File: config.mk
export PLATFORM = ihp-sg13g2
export DESIGN_NAME = fft_input_buffer
export DESIGN_NICKNAME = d
export VERILOG_FILES = /design/src/rtl/ofdm_rx_pkg.sv /design/src/rtl/fft_buf_bank_ram.sv /design/src/rtl/fft_input_buffer.sv
export SDC_FILE = /design/constraint.sdc
export NUM_CORES = 2
export LEC_CHECK = 0
export ABC_AREA = 1
export BUFFER_PORTS_ARGS = -buffer_cell sg13g2_buf_2
export CAP_MARGIN = 20
export CORE_MARGIN = 20
export CORE_UTILIZATION = 40
export CTS_CLUSTER_SIZE = 6
export DETAILED_ROUTE_END_ITERATION = 12
export PLACE_DENSITY = 0.58
export SYNTH_ARGS = -nofsm -noshare
export SYNTH_HDL_FRONTEND = slang
export SYNTH_HIERARCHICAL = 1
export SYNTH_SLANG_ARGS = --single-unit
File: constraint.sdc
create_clock -name Clk -period 1.9 [get_ports Clk]
set_clock_uncertainty 0.15 [all_clocks]
set_input_delay 0.19 -clock Clk [delete_from_list [all_inputs] [get_ports Clk]]
set_output_delay 0.19 -clock Clk [all_outputs]
set_load 0.05 [all_outputs]
File: src/rtl/ofdm_rx_pkg.sv
// Shared constants, writer state encoding and the bit-reversal helper for the
// OFDM receive path.
package ofdm_rx_pkg;
  localparam int N_FFT  = 64;
  localparam int N_LOG2 = 6;
  localparam int DATA_W = 8;
  localparam int SYM_W  = 8;

  typedef enum logic [1:0] {W_IDLE, W_FILL, W_DROP} wr_state_e;

  function automatic logic [N_LOG2-1:0] bit_rev(input logic [N_LOG2-1:0] a);
    logic [N_LOG2-1:0] r;
    for (int i = 0; i < N_LOG2; i++) r[i] = a[N_LOG2-1-i];
    return r;
  endfunction
endpackage

File: src/rtl/fft_buf_bank_ram.sv
// Simple dual-port RAM: one write port, one registered read port.
// Both ping-pong banks share it; the bank select is the address MSB.
module fft_buf_bank_ram #(
  parameter int W  = 16,
  parameter int AW = 7
) (
  input  logic          Clk,
  input  logic          we,
  input  logic [AW-1:0] waddr,
  input  logic [W-1:0]  wdata,
  input  logic          re,
  input  logic [AW-1:0] raddr,
  output logic [W-1:0]  rdata
);
  logic [W-1:0] mem [2**AW];
  logic [W-1:0] rdata_q;

  always_ff @(posedge Clk) begin
    if (we) mem[waddr] <= wdata;
    if (re) rdata_q <= mem[raddr];
  end

  assign rdata = rdata_q;
endmodule

File: src/rtl/fft_input_buffer.sv
// Ping-pong symbol buffer between the receive sample stream and the FFT.
// Define BIT_REVERSE_EN to stream each symbol in bit-reversed address order.
module fft_input_buffer #(
  parameter int DATA_W = ofdm_rx_pkg::DATA_W,
  parameter int N_LOG2 = ofdm_rx_pkg::N_LOG2,
  parameter int SYM_W  = ofdm_rx_pkg::SYM_W
) (
  input  logic              Clk,
  input  logic              Rst_n,
  input  logic              DataInEnable,
  input  logic [DATA_W-1:0] DataInRe,
  input  logic [DATA_W-1:0] DataInIm,
  input  logic [N_LOG2-1:0] DataInIndex,
  input  logic [SYM_W-1:0]  SymbolIn,
  output logic              DataOutValid,
  input  logic              DataOutReady,
  output logic [DATA_W-1:0] DataOutRe,
  output logic [DATA_W-1:0] DataOutIm,
  output logic [N_LOG2-1:0] DataOutIndex,
  output logic              DataOutLast,
  output logic [SYM_W-1:0]  SymbolOut,
  output logic              Overflow,
  output logic              FrameErr
);
  import ofdm_rx_pkg::*;

  localparam logic [N_LOG2-1:0] LAST_IDX = '1;

  typedef struct packed {
    logic [DATA_W-1:0] re;
    logic [DATA_W-1:0] im;
    logic [N_LOG2-1:0] idx;
    logic              last;
    logic [SYM_W-1:0]  tag;
  } beat_t;

  // writer
  wr_state_e              st_q, st_d;
  logic                   wbank_q, wbank_d;
  logic [N_LOG2-1:0]      exp_q, exp_d;
  logic [1:0]             full_q, full_d;
  logic [1:0][SYM_W-1:0]  tag_q, tag_d;
  logic                   ovf_q, ovf_d, ferr_q, ferr_d;
  logic                   we, start, set_full, bank_free;

  // reader: issue pointer runs ahead of the free pointer so the next bank
  // can be fetched while the previous symbol's tail is still in the output
  logic                   iss_bank_q, iss_bank_d;
  logic [N_LOG2-1:0]      iss_cnt_q, iss_cnt_d;
  logic                   rd_bank_q, rd_bank_d;
  logic [N_LOG2-1:0]      rd_addr;
  logic                   issue, pop, clr;
  logic [1:0]             occ;
  logic                   s1_vld_q, s1_vld_d;
  logic [N_LOG2-1:0]      s1_idx_q, s1_idx_d;
  logic                   s1_last_q, s1_last_d;
  logic [SYM_W-1:0]       s1_tag_q, s1_tag_d;
  logic [2*DATA_W-1:0]    ram_rdata;
  beat_t                  s1;
  beat_t                  out_q, out_d, skid_q, skid_d;
  logic                   out_vld_q, out_vld_d, skid_vld_q, skid_vld_d;

  assign bank_free = !full_q[wbank_q] || (clr && (rd_bank_q == wbank_q));

  always_comb begin
    st_d     = st_q;
    wbank_d  = wbank_q;
    exp_d    = exp_q;
    tag_d    = tag_q;
    ovf_d    = 1'b0;
    ferr_d   = 1'b0;
    we       = 1'b0;
    start    = 1'b0;
    set_full = 1'b0;
    if (DataInEnable) begin
      unique case (st_q)
        W_IDLE: start = (DataInIndex == '0);
        W_FILL: begin
          if (DataInIndex == exp_q) begin
            we    = 1'b1;
            exp_d = exp_q + 1'b1;
            if (DataInIndex == LAST_IDX) begin
              set_full = 1'b1;
              wbank_d  = ~wbank_q;
              st_d     = W_IDLE;
            end
          end else begin
            ferr_d = 1'b1;
            st_d   = W_IDLE;
            start  = (DataInIndex == '0);
          end
        end
        W_DROP: begin
          if (DataInIndex == '0)           start = 1'b1;
          else if (DataInIndex == LAST_IDX) st_d = W_IDLE;
        end
        default: st_d = W_IDLE;
      endcase
      if (start) begin
        if (bank_free) begin
          we             = 1'b1;
          tag_d[wbank_q] = SymbolIn;
          exp_d          = N_LOG2'(1);
          st_d           = W_FILL;
        end else begin
          ovf_d = 1'b1;
          st_d  = W_DROP;
        end
      end
    end
  end

`ifdef BIT_REVERSE_EN
  assign rd_addr = bit_rev(iss_cnt_q);
`else
  assign rd_addr = iss_cnt_q;
`endif

  assign pop   = out_vld_q && DataOutReady;
  assign clr   = pop && out_q.last;
  assign occ   = 2'(s1_vld_q) + 2'(out_vld_q) + 2'(skid_vld_q);
  // at most two beats in flight/buffered, so the skid slot never overflows
  assign issue = full_q[iss_bank_q] && ((occ - 2'(pop)) < 2'd2);
  assign s1    = '{re: ram_rdata[2*DATA_W-1:DATA_W], im: ram_rdata[DATA_W-1:0],
                   idx: s1_idx_q, last: s1_last_q, tag: s1_tag_q};

  always_comb begin
    full_d = full_q;
    if (clr)      full_d[rd_bank_q] = 1'b0;
    if (set_full) full_d[wbank_q]   = 1'b1;
    rd_bank_d  = clr ? ~rd_bank_q : rd_bank_q;
    iss_cnt_d  = issue ? iss_cnt_q + 1'b1 : iss_cnt_q;
    iss_bank_d = (issue && iss_cnt_q == LAST_IDX) ? ~iss_bank_q : iss_bank_q;
    s1_vld_d   = issue;
    s1_idx_d   = issue ? rd_addr : s1_idx_q;
    s1_last_d  = issue ? (iss_cnt_q == LAST_IDX) : s1_last_q;
    s1_tag_d   = issue ? tag_q[iss_bank_q] : s1_tag_q;

    out_d      = out_q;
    out_vld_d  = out_vld_q;
    skid_d     = skid_q;
    skid_vld_d = skid_vld_q;
    if (pop) begin
      if (skid_vld_q) begin
        out_d      = skid_q;
        skid_vld_d = s1_vld_q;
        if (s1_vld_q) skid_d = s1;
      end else begin
        out_vld_d = s1_vld_q;
        if (s1_vld_q) out_d = s1;
      end
    end else if (s1_vld_q) begin
      if (!out_vld_q) begin
        out_vld_d = 1'b1;
        out_d     = s1;
      end else begin
        skid_vld_d = 1'b1;
        skid_d     = s1;
      end
    end
  end

  fft_buf_bank_ram #(.W(2*DATA_W), .AW(N_LOG2+1)) u_ram (
    .Clk   (Clk),
    .we    (we),
    .waddr ({wbank_q, DataInIndex}),
    .wdata ({DataInRe, DataInIm}),
    .re    (issue),
    .raddr ({iss_bank_q, rd_addr}),
    .rdata (ram_rdata)
  );

  always_ff @(posedge Clk or negedge Rst_n) begin
    if (!Rst_n) begin
      st_q       <= W_IDLE;
      wbank_q    <= 1'b0;
      exp_q      <= '0;
      full_q     <= '0;
      tag_q      <= '0;
      ovf_q      <= 1'b0;
      ferr_q     <= 1'b0;
      iss_bank_q <= 1'b0;
      iss_cnt_q  <= '0;
      rd_bank_q  <= 1'b0;
      s1_vld_q   <= 1'b0;
      s1_idx_q   <= '0;
      s1_last_q  <= 1'b0;
      s1_tag_q   <= '0;
      out_q      <= '0;
      out_vld_q  <= 1'b0;
      skid_q     <= '0;
      skid_vld_q <= 1'b0;
    end else begin
      st_q       <= st_d;
      wbank_q    <= wbank_d;
      exp_q      <= exp_d;
      full_q     <= full_d;
      tag_q      <= tag_d;
      ovf_q      <= ovf_d;
      ferr_q     <= ferr_d;
      iss_bank_q <= iss_bank_d;
      iss_cnt_q  <= iss_cnt_d;
      rd_bank_q  <= rd_bank_d;
      s1_vld_q   <= s1_vld_d;
      s1_idx_q   <= s1_idx_d;
      s1_last_q  <= s1_last_d;
      s1_tag_q   <= s1_tag_d;
      out_q      <= out_d;
      out_vld_q  <= out_vld_d;
      skid_q     <= skid_d;
      skid_vld_q <= skid_vld_d;
    end
  end

  assign DataOutValid = out_vld_q;
  assign DataOutRe    = out_q.re;
  assign DataOutIm    = out_q.im;
  assign DataOutIndex = out_q.idx;
  assign DataOutLast  = out_q.last;
  assign SymbolOut    = out_q.tag;
  assign Overflow     = ovf_q;
  assign FrameErr     = ferr_q;
endmodule

==> out/metrics.csv <==
metric;value;unit
status;finished with violations;
violations;setup timing;
period_needed;2.523;ns
power_density;439.6;mW/mm^2
rsz0062_at_grt;true;
dpl_worst_slack;-0.6595;ns
holdPathEnd;u_ram/mem[93][10]$_DFFE_PP_;
avgSynthCellArea;16.28;um^2
tightest_slew;0.4414;ns
synth_area_leaders;dfrbpq_1 52%, nand2_1 11%, o21ai_1 10%, nand3_1 5.8%, buf_4 4.1%;
yosysTopAreaCell;dfrbpq_1;
start_util;40.38;%
wl_per_cell;29.54;um
grt_pass1_vias;94216;
crit_type;input port to flip-flop;
setup_viol;2089;
p_leak;17250;nW
cts_inserted_buffers;437;
reg2reg_depth;20;
crit_path_end_kind;flip-flop;
grt_start_max_net_pins;9;
hpwlAfterDp;373.2;mm
maxCapViolations;0;
drc;0;
max_clock_freq;0.3963;GHz
synth_comb_area_leader;simple AND/OR/NAND/NOR gates;
ys_ff_latch;2181;
core_area;0.5089;mm^2
clockRootBuffer;buf_16;
hold_path_depth;2;
fin_nets;16587;
r2r-end;u_ram/mem[52][15]$_DFFE_PP_;
final_cell_area;0.2632;mm^2
grt_overflow;0;
ir_worst_vdd;30.90;mV
track_usage;10.60;%
r2r_start;DataOutValid$_DFFE_PN0P_;
rows;188;
port_buffers;67;
die_area;0.5726;mm^2
crit_fanout;8;
clock-sinks;2181;
final_common_cell;nand2_1;
period_share;132.8;%
layout_common_cells;2886 x nand2_1, 2355 x o21ai_1, 2176 x dfrbpq_1;
nWellTaps;0;
muxShareOfSynthArea;0.1678;%
relSlewSlack;82.40;%
syn_area;0.2055;mm^2
fp.dieW;756.7;um
reg2reg_slack;-0.50;ns
min_path_type;flip-flop to flip-flop;
synthCells;12624;
nFillCells;28451;
vias;93359;
ant_nets;0;
yosys_warnings;4;
clk_pin_slew;0.02;ns
area_growth;28.07;%
synth_ff_type;dfrbpq_1;
die_y;756.7;um
avgViaCountPerCell;5.632;
final_layout_size_suffix_gt1_share;16.81;%
placed_area;0.2319;mm^2
htree_levels;6;
cts_tree;built;
clock_path_buffers;4;
hp-start;u_ram/mem[93][10]$_DFFE_PP_;
yosysUniqueCellTypes;32;
finalMaxSlewViolations;0;
fin_ws;-0.6232;ns
clkLatencyLatePin;0.46;ns
drv_fanout;0;
hold_violations;0;
synth_top_area_share;52.00;%
synth_compound_gate_area_share;12.17;%
start_kind;input port;
ys_seq_area_share;52.00;%
antenna_found_initial;3;
io_pins;68;
dr.pass1.iters;6;
cp.arrival;2.70;ns
wirelength;489.7;mm
drtIter0Drc;4721;
required;2.08;ns
synthXorXnorAreaFrac;0.1060;%
antenna_cells;0;
place.gp.congestion;0.4915;
grt_pass1_wl;714.4;mm
synth-simple-area-share;23.70;%
## worst max-delay path by stage
stage	start	endpoint	slack (ns)	depth (start not counted)
finish	DataInIndex[0]	u_ram/mem[52][15]$_DFFE_PP_	-0.62	20
global placement	DataOutReady	u_ram/mem[95][4]$_DFFE_PP_	-0.69	21
floorplan	DataOutValid$_DFFE_PN0P_	u_ram/mem[96][10]$_DFFE_PP_	-0.17	20
global route	DataOutValid$_DFFE_PN0P_	u_ram/mem[35][12]$_DFFE_PP_	-0.72	19
detailed placement	DataOutReady	u_ram/mem[23][12]$_DFFE_PP_	-0.66	20
CTS	DataOutValid$_DFFE_PN0P_	u_ram/mem[52][12]$_DFFE_PP_	-0.48	19
## cell usage after synthesis (7+ instances only)
cell / instances
nand2_1: 3154
o21ai_1: 2355
dfrbpq_1: 2181
nand3_1: 1306
buf_4: 581
inv_1: 503
nand2b_1: 493
nor2_1: 362
a21oi_1: 346
buf_8: 266
buf_1: 253
nand3b_1: 194
nand2b_2: 159
buf_2: 101
buf_16: 90
nand2_2: 86
nor3_1: 71
a21oi_2: 29
mux2_1: 19
nor2b_1: 19
nor3_2: 11
xnor2_1: 9
nor2_2: 8
a21o_1: 7
## cell families after synthesis
kind of cell    Yosys count
compound gates         2737
xor+xnor                 15
buf+inv                1801
flops                  2181
mux                      19
other cells               1
simple gates           5870
## per-layer routing
layer	routed length (um)	global-route usage, %	up-vias
Metal2	239700	23.67	42531
Metal3	234400	18.87	1752
Metal5	225	0	-
Metal1	-	-	49046
Metal4	15360	0.2443	30
## critical path, stage by stage
cell and delay (ns):
buf_2 0.06, dlygate4sd3_1 0.42, nor3_1 0.10, dlygate4sd3_1 0.39, inv_1 0.04, a21oi_1 0.08, nand2_1 0.09, nor2_2 0.14
inv_8 0.04, nand2_2 0.07, buf_1 0.10, nand2b_1 0.06, buf_4 0.10, nor3_2 0.14, buf_2 0.14, buf_4 0.13
nand2_1 0.10, buf_8 0.12, buf_4 0.10, o21ai_1 0.10
## flip-flops by register name, summed over array words and instances, names as in the netlist, 2 cells and up
| name | flops |
|---|---|
| u_ram/mem | 2048 |
| skid_q | 31 |
| tag_q | 16 |
| u_ram/rdata | 16 |
| DataOutIm | 8 |
| DataOutRe | 8 |
| SymbolOut | 8 |
| s1_tag_q | 8 |
| DataOutIndex | 6 |
| exp_q | 6 |
| iss_cnt_q | 6 |
| s1_idx_q | 6 |
| full_q | 2 |
| st_q | 2 |
## layout make-up
type                            count  area, um^2  share of cell area, %
Inverter                          510        2861                  1.087
Multi-Input combinational cell   8641       75350                  28.63
Clock buffer                      463       20790                  7.900
Sequential cell                  2181      106900                  40.60
Timing Repair Buffer             2718       42340                  16.09
Tie cell                         2064       14980                  5.692
## stage by stage
step / util (%) / instances / total power [mW] / TNS (ns) / hold slack, ns
final: 51.71 / 16577 / 115.7 / -1020.92 / 0.1300
after global routing: 51.71 / 16577 / 117.9 / -1238.35 / 0.02740
after CTS: 50.69 / 16539 / 115.7 / -756.28 / 0.04006
after detailed placement: 45.56 / 15976 / 65.04 / -997.56 / 0.1258
after global placement: 45.55 / 15970 / 65.04 / -1015.25 / 0.1231
after floorplan: - / 14687 / 64.09 / -263.54 / 0.1134
## timing repair
action | in CTS | in global routing
endpoints found under the setup margin | 2081 | 2100
gates resized for setup | 460 | 531
hold endpoints to repair | 246 | 0
hold buffers | 53 | 0
pin swaps | 125 | 42
setup buffers | 54 | 44
## report_power, final
group	switching [mW]	internal, mW	total, mW
sequential	0.0676	62.4	62.5
combinational	1.66	0.528	2.19
clock	16.0	34.9	51.0
(Power assumes the default switching activity.)
